<file path="src/rtl/ps2_tx_if.sv">
// ps2_tx_if: command-byte handshake between a requester and the PS/2 host transmitter.
// The requester (master) offers a byte with i_valid/i_data; the transmitter (slave)
// reports o_ready/o_busy and ends each accepted transfer with a one-cycle o_done/o_err.
interface ps2_tx_if;
  logic       i_valid;
  logic [7:0] i_data;
  logic       o_ready;
  logic       o_busy;
  logic       o_done;
  logic       o_err;

  modport master (
    output i_valid,
    output i_data,
    input  o_ready,
    input  o_busy,
    input  o_done,
    input  o_err
  );

  modport slave (
    input  i_valid,
    input  i_data,
    output o_ready,
    output o_busy,
    output o_done,
    output o_err
  );
endinterface

</file>
<file path="src/rtl/ps2_tx.sv">
// ps2_tx: PS/2 host-to-device transmitter. Performs the request-to-send sequence
// (clock inhibit, start bit), shifts out 8 data bits LSB first, odd parity and stop
// on device clock falling edges, then samples the device ACK.
// Optional: define PS2_TX_TIMEOUT_EN to enable the transfer watchdog (TIMEOUT_CYCLES).
module ps2_tx #(
  parameter int unsigned INHIBIT_CYCLES = 5000,
  parameter int unsigned FILTER_LEN     = 8,
  parameter int unsigned TIMEOUT_CYCLES = 1000000
) (
  input  logic    i_clk,
  input  logic    i_rst_n,
  input  logic    i_ps2_clk,
  input  logic    i_ps2_data,
  output logic    o_ps2_clk_oe,
  output logic    o_ps2_data_oe,
  ps2_tx_if.slave bus
);

  localparam int unsigned InhW = $clog2(INHIBIT_CYCLES + 1);
  localparam int unsigned FltW = $clog2(FILTER_LEN + 1);
  localparam logic [InhW-1:0] InhLast   = InhW'(INHIBIT_CYCLES - 1);
  // Only reachable when INHIBIT_CYCLES >= 2; the InhLast test is evaluated first.
  localparam logic [InhW-1:0] InhPenult = InhW'(INHIBIT_CYCLES - 2);
  localparam logic [FltW-1:0] FiltLast  = FltW'(FILTER_LEN - 1);

  typedef enum logic [2:0] {
    StIdle,
    StInhibit,
    StSend,
    StAck,
    StWaitIdle
  } state_e;

  state_e state_q, state_d;

  logic [1:0]      clk_sync_q;
  logic [1:0]      data_sync_q;
  logic            clk_filt_q;
  logic [FltW-1:0] filt_cnt_q;
  logic            clk_fall_q;

  logic [InhW-1:0] inh_cnt_q, inh_cnt_d;
  logic [9:0]      shift_q, shift_d;
  logic [3:0]      bit_cnt_q, bit_cnt_d;
  logic            clk_oe_q, clk_oe_d;
  logic            data_oe_q, data_oe_d;
  logic            err_q, err_d;
  logic            done_q, done_d;
  logic            err_out_q, err_out_d;
  logic            ready;
  logic            accept;
  logic            wd_hit;

  // Synchronize both lines and debounce the clock; clk_fall_q pulses on an accepted 1->0.
  always_ff @(posedge i_clk or negedge i_rst_n) begin
    if (!i_rst_n) begin
      clk_sync_q  <= 2'b11;
      data_sync_q <= 2'b11;
      clk_filt_q  <= 1'b1;
      filt_cnt_q  <= '0;
      clk_fall_q  <= 1'b0;
    end else begin
      clk_sync_q  <= {clk_sync_q[0], i_ps2_clk};
      data_sync_q <= {data_sync_q[0], i_ps2_data};
      clk_fall_q  <= 1'b0;
      if (clk_sync_q[1] == clk_filt_q) begin
        filt_cnt_q <= '0;
      end else if (filt_cnt_q == FiltLast) begin
        filt_cnt_q <= '0;
        clk_filt_q <= clk_sync_q[1];
        clk_fall_q <= clk_filt_q;
      end else begin
        filt_cnt_q <= filt_cnt_q + FltW'(1);
      end
    end
  end

`ifdef PS2_TX_TIMEOUT_EN
  localparam int unsigned WdW = $clog2(TIMEOUT_CYCLES + 1);
  localparam logic [WdW-1:0] WdLast = WdW'(TIMEOUT_CYCLES - 1);

  logic [WdW-1:0] wd_q, wd_d;
  logic           wd_active;

  // Watchdog runs only once the device is expected to be clocking.
  always_comb begin
    wd_active = (state_q == StSend) || (state_q == StAck) || (state_q == StWaitIdle);
    wd_d      = wd_active ? wd_q + WdW'(1) : '0;
    wd_hit    = wd_active && (wd_q == WdLast);
  end

  // Watchdog counter register.
  always_ff @(posedge i_clk or negedge i_rst_n) begin
    if (!i_rst_n) begin
      wd_q <= '0;
    end else begin
      wd_q <= wd_d;
    end
  end
`else
  assign wd_hit = 1'b0;
`endif

  // Ready is held low during the done pulse so a new byte starts the cycle after.
  assign ready  = (state_q == StIdle) && !done_q;
  assign accept = bus.i_valid && ready;

  // Next-state and registered-output logic for the transfer sequence.
  always_comb begin
    state_d   = state_q;
    inh_cnt_d = inh_cnt_q;
    shift_d   = shift_q;
    bit_cnt_d = bit_cnt_q;
    clk_oe_d  = clk_oe_q;
    data_oe_d = data_oe_q;
    err_d     = err_q;
    done_d    = 1'b0;
    err_out_d = 1'b0;

    unique case (state_q)
      StIdle: begin
        clk_oe_d  = 1'b0;
        data_oe_d = 1'b0;
        if (accept) begin
          state_d   = StInhibit;
          inh_cnt_d = '0;
          shift_d   = {1'b1, ~^bus.i_data, bus.i_data};
          bit_cnt_d = '0;
          err_d     = 1'b0;
          clk_oe_d  = 1'b1;
          data_oe_d = (INHIBIT_CYCLES == 1);
        end
      end
      StInhibit: begin
        if (inh_cnt_q == InhLast) begin
          state_d   = StSend;
          clk_oe_d  = 1'b0;
          data_oe_d = 1'b1;
        end else begin
          inh_cnt_d = inh_cnt_q + InhW'(1);
          // Start bit goes low in the final inhibit cycle.
          if (inh_cnt_q == InhPenult) begin
            data_oe_d = 1'b1;
          end
        end
      end
      StSend: begin
        if (clk_fall_q) begin
          data_oe_d = ~shift_q[0];
          shift_d   = {1'b0, shift_q[9:1]};
          bit_cnt_d = bit_cnt_q + 4'd1;
          if (bit_cnt_q == 4'd9) begin
            state_d = StAck;
          end
        end
      end
      StAck: begin
        if (clk_fall_q) begin
          err_d   = data_sync_q[1];
          state_d = StWaitIdle;
        end
      end
      StWaitIdle: begin
        if (clk_filt_q && data_sync_q[1]) begin
          done_d    = 1'b1;
          err_out_d = err_q;
          state_d   = StIdle;
        end
      end
      default: begin
        state_d   = StIdle;
        clk_oe_d  = 1'b0;
        data_oe_d = 1'b0;
      end
    endcase

    if (wd_hit) begin
      state_d   = StIdle;
      clk_oe_d  = 1'b0;
      data_oe_d = 1'b0;
      done_d    = 1'b1;
      err_out_d = 1'b1;
    end
  end

  // State and output registers; reset releases both lines immediately.
  always_ff @(posedge i_clk or negedge i_rst_n) begin
    if (!i_rst_n) begin
      state_q   <= StIdle;
      inh_cnt_q <= '0;
      shift_q   <= '0;
      bit_cnt_q <= '0;
      clk_oe_q  <= 1'b0;
      data_oe_q <= 1'b0;
      err_q     <= 1'b0;
      done_q    <= 1'b0;
      err_out_q <= 1'b0;
    end else begin
      state_q   <= state_d;
      inh_cnt_q <= inh_cnt_d;
      shift_q   <= shift_d;
      bit_cnt_q <= bit_cnt_d;
      clk_oe_q  <= clk_oe_d;
      data_oe_q <= data_oe_d;
      err_q     <= err_d;
      done_q    <= done_d;
      err_out_q <= err_out_d;
    end
  end

  assign o_ps2_clk_oe  = clk_oe_q;
  assign o_ps2_data_oe = data_oe_q;
  assign bus.o_ready   = ready;
  assign bus.o_busy    = ~ready;
  assign bus.o_done    = done_q;
  assign bus.o_err     = err_out_q;

endmodule

</file>
<file path="src/flat_wrapper.sv">
// flat-port wrapper written by rule: the top's interface ports become plain ports
module ps2_tx_flat 
#(
  parameter int unsigned INHIBIT_CYCLES = 5000,
  parameter int unsigned FILTER_LEN     = 8,
  parameter int unsigned TIMEOUT_CYCLES = 1000000
)
  (i_clk, i_rst_n, i_ps2_clk, i_ps2_data, o_ps2_clk_oe, o_ps2_data_oe, bus_i_valid, bus_i_data, bus_o_ready, bus_o_busy, bus_o_done, bus_o_err);
  ps2_tx_if bus_i ();
  input  logic i_clk;
  input  logic i_rst_n;
  input  logic i_ps2_clk;
  input  logic i_ps2_data;
  output logic o_ps2_clk_oe;
  output logic o_ps2_data_oe;
  input wire logic [$bits(bus_i.i_valid)-1:0] bus_i_valid;
  input wire logic [$bits(bus_i.i_data)-1:0] bus_i_data;
  output wire logic [$bits(bus_i.o_ready)-1:0] bus_o_ready;
  output wire logic [$bits(bus_i.o_busy)-1:0] bus_o_busy;
  output wire logic [$bits(bus_i.o_done)-1:0] bus_o_done;
  output wire logic [$bits(bus_i.o_err)-1:0] bus_o_err;
  assign bus_i.i_valid = bus_i_valid;
  assign bus_i.i_data = bus_i_data;
  assign bus_o_ready = bus_i.o_ready;
  assign bus_o_busy = bus_i.o_busy;
  assign bus_o_done = bus_i.o_done;
  assign bus_o_err = bus_i.o_err;
  ps2_tx #(.INHIBIT_CYCLES(INHIBIT_CYCLES), .FILTER_LEN(FILTER_LEN), .TIMEOUT_CYCLES(TIMEOUT_CYCLES)) u_core (.i_clk(i_clk), .i_rst_n(i_rst_n), .i_ps2_clk(i_ps2_clk), .i_ps2_data(i_ps2_data), .o_ps2_clk_oe(o_ps2_clk_oe), .o_ps2_data_oe(o_ps2_data_oe), .bus(bus_i));
endmodule
</file>
<file path="config.mk">
export PLATFORM = asap7
export DESIGN_NAME = ps2_tx_flat
export DESIGN_NICKNAME = d
export VERILOG_FILES = /design/src/rtl/ps2_tx_if.sv /design/src/rtl/ps2_tx.sv /design/src/flat_wrapper.sv
export SDC_FILE = /design/constraint.sdc
export NUM_CORES = 1
export LEC_CHECK = 0
export BUFFER_PORTS_ARGS = -buffer_cell BUFx2_ASAP7_75t_R
export CAP_MARGIN = 40
export CORE_ASPECT_RATIO = 0.6
export CORE_MARGIN = 1
export CORE_UTILIZATION = 55
export CORNER = BC
export CTS_BUF_LIST = BUFx4_ASAP7_75t_R
export CTS_CLUSTER_SIZE = 40
export DETAILED_ROUTE_END_ITERATION = 16
export PLACE_DENSITY = 0.75
export SYNTH_ARGS = -nofsm -noshare
export SYNTH_HDL_FRONTEND = slang
export SYNTH_SLANG_ARGS = --single-unit
</file>
<file path="constraint.sdc">
# times in ps, capacitances in fF
create_clock -name i_clk -period 300 [get_ports i_clk]
set_clock_uncertainty 15 [all_clocks]
set_input_delay 45 -clock i_clk [delete_from_list [all_inputs] [get_ports i_clk]]
set_output_delay 45 -clock i_clk [all_outputs]
set_load 1 [all_outputs]
</file>
==> reports/results.ini, run 1 <==
[cts]
root_buffer=BUFx4
htreeDepth=2
cts_buffers=5
cts_tree=built
post_cts.resized_instances=0
path_clk_slew_ps=20
clockBufferDepth=2
numClockSinks=45
clk_latency_ps=44

[setup_path]
crit_type=reg2out
endpoint_kind=primary output
cp-endpoint=bus_o_busy
worst_r2r_startpoint=u_core.state_q[2]$_DFFE_PN0P_
crit_fanout=11
reg2regPathDepth=5
r2r_setup_slack_ps=58
cp_data_required_time_ps=240
arrival_ps=187
reg2reg_to=u_core.inh_cnt_q[2]$_DFFE_PN0P_
crit_path_start=u_core.state_q[2]$_DFFE_PN0P_
start_kind=register

[cells_and_area]
layout-drive-gt1-share_pct=29.7
antenna_cells=0
final_core_util_pct=64.0
area_delta_synth_final_pct=12.6
fin_nets=328
fillers=339
stdcell_count=362
final_cell_mix=DFFASRHQNx1 (45), TIEHIx1 (45), INVx1 (38)

[global_route]
grt_max_degree=26
grtUsageTotal_pct=7.91
grt.m2_usage_pct=20.1
busiest_layer=M2
m3_usage_pct=14.4
grt_pass1_wl_um=1080
grt_pass1_vias=2311
overflow=0
use_m4_pct=2.43

[placement]
dp_cells=349
portBuffers=18
dpl.hpwl_um=470
gp_congestion=0.492

[logic_synthesis]
ys_ff_latch=45
async_flop_share_pct=100
syn-cell-area_um2=37.4
synth_cell_type_count=40
yosysSeqAreaShare_pct=45.6
synthFlopType=DFFASRHQNx1
synth_cells=250
syn_area_per_cell_um2=0.149
yosysWarningCount=1

[floorplan]
coreArea_um2=65.7
io_pins=19
die_h_um=8.39
die_w_um=12.6
design.die.area_um2=106
start_util_pct=56.9
rows=23

[route]
avgRoutedWirePerCell_um=1.80
drt-pass1-iter-count=5
via_per_inst=7.05
first_iter_violations=53
route.detailed.drc=0
routed_wl_um=651
antenna_left=0
vias=2553

[timing]
drv_slew=0
fmax_ghz=4.06
setup_viol=0
max_slew_margin_pct=67.7
min_period_ps=247
finalCritPeriodShare_pct=82.2
hold_violations=0
tightest_slew_ps=103
totalNegativeSetupSlack_ps=0
rsz0062_at_grt=no

[power_and_ir_drop]
p_leak_uw=0.0196
peakVddDrop_v=0.0101
power_density_nw_per_um2=17700

[min_path]
hold_path_class=in2reg

[flow_run]
cap_violations=0

[run_status]
status=finished clean

kinds of logic after synthesis:
kind of cell | share of synthesized area [%]
buffers and inverters | 7.84
AO/OA/AOI/OAI | 20.2
other | 0.117
AND/OR/NAND/NOR | 21.4
XOR/XNOR | 4.72
flip-flops | 45.6
flip-flops by register name (all words and copies together) (netlist names), 2 cells and up:
register and cells:
u_core.state_q 3, u_core.shift_q 10, u_core.data_sync_q 2, u_core.clk_sync_q 2, u_core.inh_cnt_q 13, u_core.bit_cnt_q 4, u_core.filt_cnt_q 4
cell type report:
type / instances / area (um2) / area share (%)
Clock buffer: 5 / 0.510 / 1.21
Clock inverter: 3 / 0.175 / 0.416
Inverter: 38 / 1.66 / 3.95
Multi-Input combinational cell: 153 / 17.3 / 41.2
Sequential cell: 45 / 17.1 / 40.5
Tap cell: 46 / 1.34 / 3.19
Tie cell: 45 / 1.97 / 4.68
Timing Repair Buffer: 27 / 2.03 / 4.82
metal layers:
layer  part of all wire (%)  wire, um
M4                       12        76
M7                        0         0
M2                       41       268
M3                       45       295
M6                        0         0
M5                      1.7        11
where the power goes:
| part | total [uW] | switching, uW | internal, uW | leakage (uW) |
|---|---|---|---|---|
| logic | 330 | 166 | 164 | 0.0143 |
| registers | 297 | 48.4 | 248 | 0.00483 |
| clock network | 119 | 75.5 | 43.5 | 0.000478 |
repair_timing:
| action | CTS | global route |
|---|---|---|
| endpoints found under the hold margin | 8 | 0 |
| setup buffers | 0 | 0 |
| hold buffers | 5 | 0 |
how the worst min path moves through the flow:
stage                                         startpoint                        endpoint  slack, ps  cells after the start
after global routing                       bus_i_data[6]   u_core.shift_q[6]$_DFFE_PN0P_        0.6                      2
after CTS                                  bus_i_data[6]   u_core.shift_q[6]$_DFFE_PN0P_          2                      2
after global placement    u_core.clk_sync_q[0]$_DFF_PN1_  u_core.clk_sync_q[1]$_DFF_PN1_         16                      1
final                                      bus_i_data[6]   u_core.shift_q[6]$_DFFE_PN0P_          1                      2
after floorplan                                  i_rst_n   u_core.clk_filt_q$_DFFE_PN1P_          4                      0
after detailed placement  u_core.clk_sync_q[0]$_DFF_PN1_  u_core.clk_sync_q[1]$_DFF_PN1_         16                      1
through the flow:
stage | power (uW) | setup slack, ps | cell area (um2) | hold slack (ps)
finish | 745 | 53.5 | 42.1 | 1.42
global route | 770 | 48.8 | 42.1 | 0.556
CTS | 745 | 55.6 | 42.1 | 2.02
detailed placement | 629 | 65.1 | 41.0 | 16.2
global placement | 626 | 67.6 | 41.0 | 15.9
floorplan | 594 | 88.8 | 39.3 | 4.21
synth_stat cells (3+ instances only):
cell / instances / share of area (%)
OR4x1: 3 / 0.82
AOI211x1: 4 / 1.9
BUFx3: 4 / 0.94
BUFx6f: 3 / 1.2
AND2x2: 11 / 2.6
OR2x4: 3 / 0.94
AO21x1: 19 / 4.4
BUFx2: 5 / 0.98
AO32x1: 3 / 0.94
AND3x1: 15 / 3.5
NOR3x1: 3 / 1.3
OA21x2: 5 / 1.4
XNOR2x2: 9 / 3.9
INVx1: 38 / 4.4
AND4x1: 7 / 1.9
NAND2x1: 3 / 0.70
AO222x2: 9 / 4.2
OA211x2: 8 / 2.5
OR3x1: 13 / 3.0
AOI21x1: 5 / 1.6
OAI21x1: 3 / 0.94
DFFASRHQNx1: 45 / 46
NOR2x1: 10 / 2.3
worst max-delay path: stages (launching register included):
cell and delay [ps]:
DFFASRHQNx1 67, AND2x2 32, AND3x1 21, INVx1 8, BUFx2 14
(Power assumes the default switching activity.)
==> run 2, diff against run 1 <==
--- a/config.mk
+++ b/config.mk
@@ -5,6 +5,7 @@
 export SDC_FILE = /design/constraint.sdc
 export NUM_CORES = 1
 export LEC_CHECK = 0
+export ABC_AREA = 1
 export BUFFER_PORTS_ARGS = -buffer_cell BUFx2_ASAP7_75t_R
 export CAP_MARGIN = 40
 export CORE_ASPECT_RATIO = 0.6
@@ -14,7 +15,7 @@
 export CTS_BUF_LIST = BUFx4_ASAP7_75t_R
 export CTS_CLUSTER_SIZE = 40
 export DETAILED_ROUTE_END_ITERATION = 16
-export PLACE_DENSITY = 0.75
+export PLACE_DENSITY = 0.78
 export SYNTH_ARGS = -nofsm -noshare
 export SYNTH_HDL_FRONTEND = slang
 export SYNTH_SLANG_ARGS = --single-unit
==> constraint.sdc (replaced) <==
# times in ps, capacitances in fF
create_clock -name i_clk -period 220 [get_ports i_clk]
set_clock_uncertainty 15 [all_clocks]
set_input_delay 33 -clock i_clk [delete_from_list [all_inputs] [get_ports i_clk]]
set_output_delay 33 -clock i_clk [all_outputs]
set_load 1 [all_outputs]
==> reports/results.ini, run 2 <==
[setup_path]
crit_type=reg2reg
cp_data_required_time_ps=234
crit_fanout=9
endpoint_kind=register
arrival_ps=227
start_kind=register

[cells_and_area]
fin_area_um2=48.0
stdcell_count=440
antenna_cells=0
area_delta_synth_final_pct=19.6
final_common_cell=INVx1
layout-drive-gt1-share_pct=27.8
largest_reg_flops=13
reg_top3=u_core.inh_cnt_q: 13 flops, u_core.shift_q: 10 flops
fin_nets=405
final_cell_mix=INVx1 (50), DFFASRHQNx1 (45), TIEHIx1 (45)
top_register=u_core.inh_cnt_q

[timing]
max_slew_margin_pct=71.0
rsz0062_at_grt=yes
totalNegativeSetupSlack_ps=0
tightest_slew_ps=92.8
setup_viol=0
min_period_ps=213
fmax_ghz=4.69
finalCritPeriodShare_pct=96.8
drv_slew=0
timing.final.ws_setup_ps=6.96
hold_violations=0

[cts]
htreeDepth=2
cts_buffers=5
numClockSinks=45
root_buffer=BUFx4
clk_latency_ps=42
cts_tree=built
path_clk_slew_ps=19
clockBufferDepth=2

[global_route]
busiest_layer=M2
grtUsageTotal_pct=7.83
use_m4_pct=2.03
m3_usage_pct=13.3
grt.m2_usage_pct=21.7
grt_pass1_vias=2423
overflow=0
grt_pass1_wl_um=1140
grt_max_degree=25

[power_and_ir_drop]
p_leak_uw=0.0235
p_sw_uw=725
p_sw_share_pct=47.2
peakVddDrop_v=0.0143
pwr-share-comb_pct=56.3
seqPwrFrac_pct=33.6
power.total_uw=1540
p_int_uw=812
clockPowerShare_pct=10.2
power_density_nw_per_um2=32000

[placement]
dp_cells=407
preCtsSetupSlack_ps=15.5
place_area_um2=45.3
portBuffers=18
gp_congestion=0.564
dpl.hpwl_um=527

[logic_synthesis]
syn_area_per_cell_um2=0.139
ys_ff_latch=45
yosysSeqAreaShare_pct=42.5
synthTopCellsByCount=INVx1 (51), DFFASRHQNx1 (45), NAND2x1 (33)
async_flop_share_pct=100
synth_top_area_cell=DFFASRHQNx1
synthMostInstantiatedCell=INVx1
synth_cells=289
synth_cell_type_count=29
synth_area_leaders=DFFASRHQNx1 (43%), OAI21x1 (7.6%), NAND2x1 (7.2%)
synth_top_area_share_pct=42.5
yosysWarningCount=1
syn-cell-area_um2=40.1
synthFlopType=DFFASRHQNx1

[floorplan]
coreArea_um2=71.0
die_h_um=8.61
rows=24
design.die.area_um2=112
start_util_pct=56.5
io_pins=19
die_w_um=13.0

[route]
route.detailed.drc=0
via_per_inst=6.20
avgRoutedWirePerCell_um=1.55
vias=2726
antenna_left=0
drt-pass1-iter-count=2
routed_wl_um=680
first_iter_violations=43

[min_path]
hold_path_class=in2reg

[flow_run]
cap_violations=0

[run_status]
status=finished clean

## run 2: final timing paths
| path | startpoint | endpoint | slack [ps] | cells after the start |
|---|---|---|---|---|
| max in group asynchronous | i_rst_n | u_core.shift_q[6]$_DFFE_PN0P_ | 129 | 4 |
| min in group asynchronous | i_rst_n | u_core.shift_q[5]$_DFFE_PN0P_ | 8 | 3 |
| worst max-delay path | u_core.state_q[2]$_DFFE_PN0P_ | u_core.bit_cnt_q[3]$_DFFE_PN0P_ | 7 | 8 |
| worst min-delay path | bus_i_data[4] | u_core.shift_q[4]$_DFFE_PN0P_ | 0.8 | 4 |
| worst min register to register | u_core.data_sync_q[0]$_DFF_PN1_ | u_core.data_sync_q[1]$_DFF_PN1_ | 16 | 1 |
| worst max register to register | u_core.state_q[2]$_DFFE_PN0P_ | u_core.bit_cnt_q[3]$_DFFE_PN0P_ | 7 | 8 |
## run 2: cell families after synthesis
group / share of synthesized area (%)
flops: 42.5
buf+inv: 8.47
xor+xnor: 5.20
other cells: 0.109
compound gates: 18.6
simple gates: 25.0
## run 2: area by class of cell
| type | instances | area [um2] |
|---|---|---|
| flip-flops and latches | 45 | 17.1 |
| clock buffers | 5 | 0.510 |
| repair buffers | 57 | 4.45 |
| well taps | 48 | 1.40 |
| clock inverters | 2 | 0.131 |
| inverters | 59 | 2.80 |
| tie cells | 45 | 1.97 |
| multi-input cells | 179 | 19.7 |
| fillers | 386 | 23.1 |
## run 2: metal layers
metal | vias to the layer above | wire (um)
M4 | 16 | 86
M5 | 0 | 12
M3 | 188 | 306
M7 | - | 0
M6 | 0 | 0
M1 | 1066 | -
M2 | 1456 | 274
## run 2: power groups by stage
stage	Sequential [uW]	Combinational, uW	Clock, uW
6_report	516	865	157
5_1_grt	522	904	167
4_1_cts	515	859	159
3_5_place_dp	526	823	0
3_3_place_gp	522	816	0
2_1_floorplan	505	724	0
## run 2: stage by stage
step                hold slack (ps)  util, %
floorplan                     -7.79        -
global placement               16.4     63.7
detailed placement             16.2     63.7
CTS                           0.270     67.4
global route                  0.247     67.5
finish                        0.786     67.5
## run 2: worst max-delay path, stage by stage (launching register included)
cell and delay, ps:
DFFASRHQNx1 51, NAND2x2 19, BUFx3 19, NOR2x1 13
OAI21x1 11, AND2x2 28, INVx1 18, NOR2x1 10
AO21x1 12
## run 2: what timing repair did
action	4_1_cts	5_1_grt
hold buffers	23	0
pin swaps	1	2
endpoints found under the hold margin	29	0
resized for setup	2	0
setup buffers	3	1
setup endpoints to repair	2	4
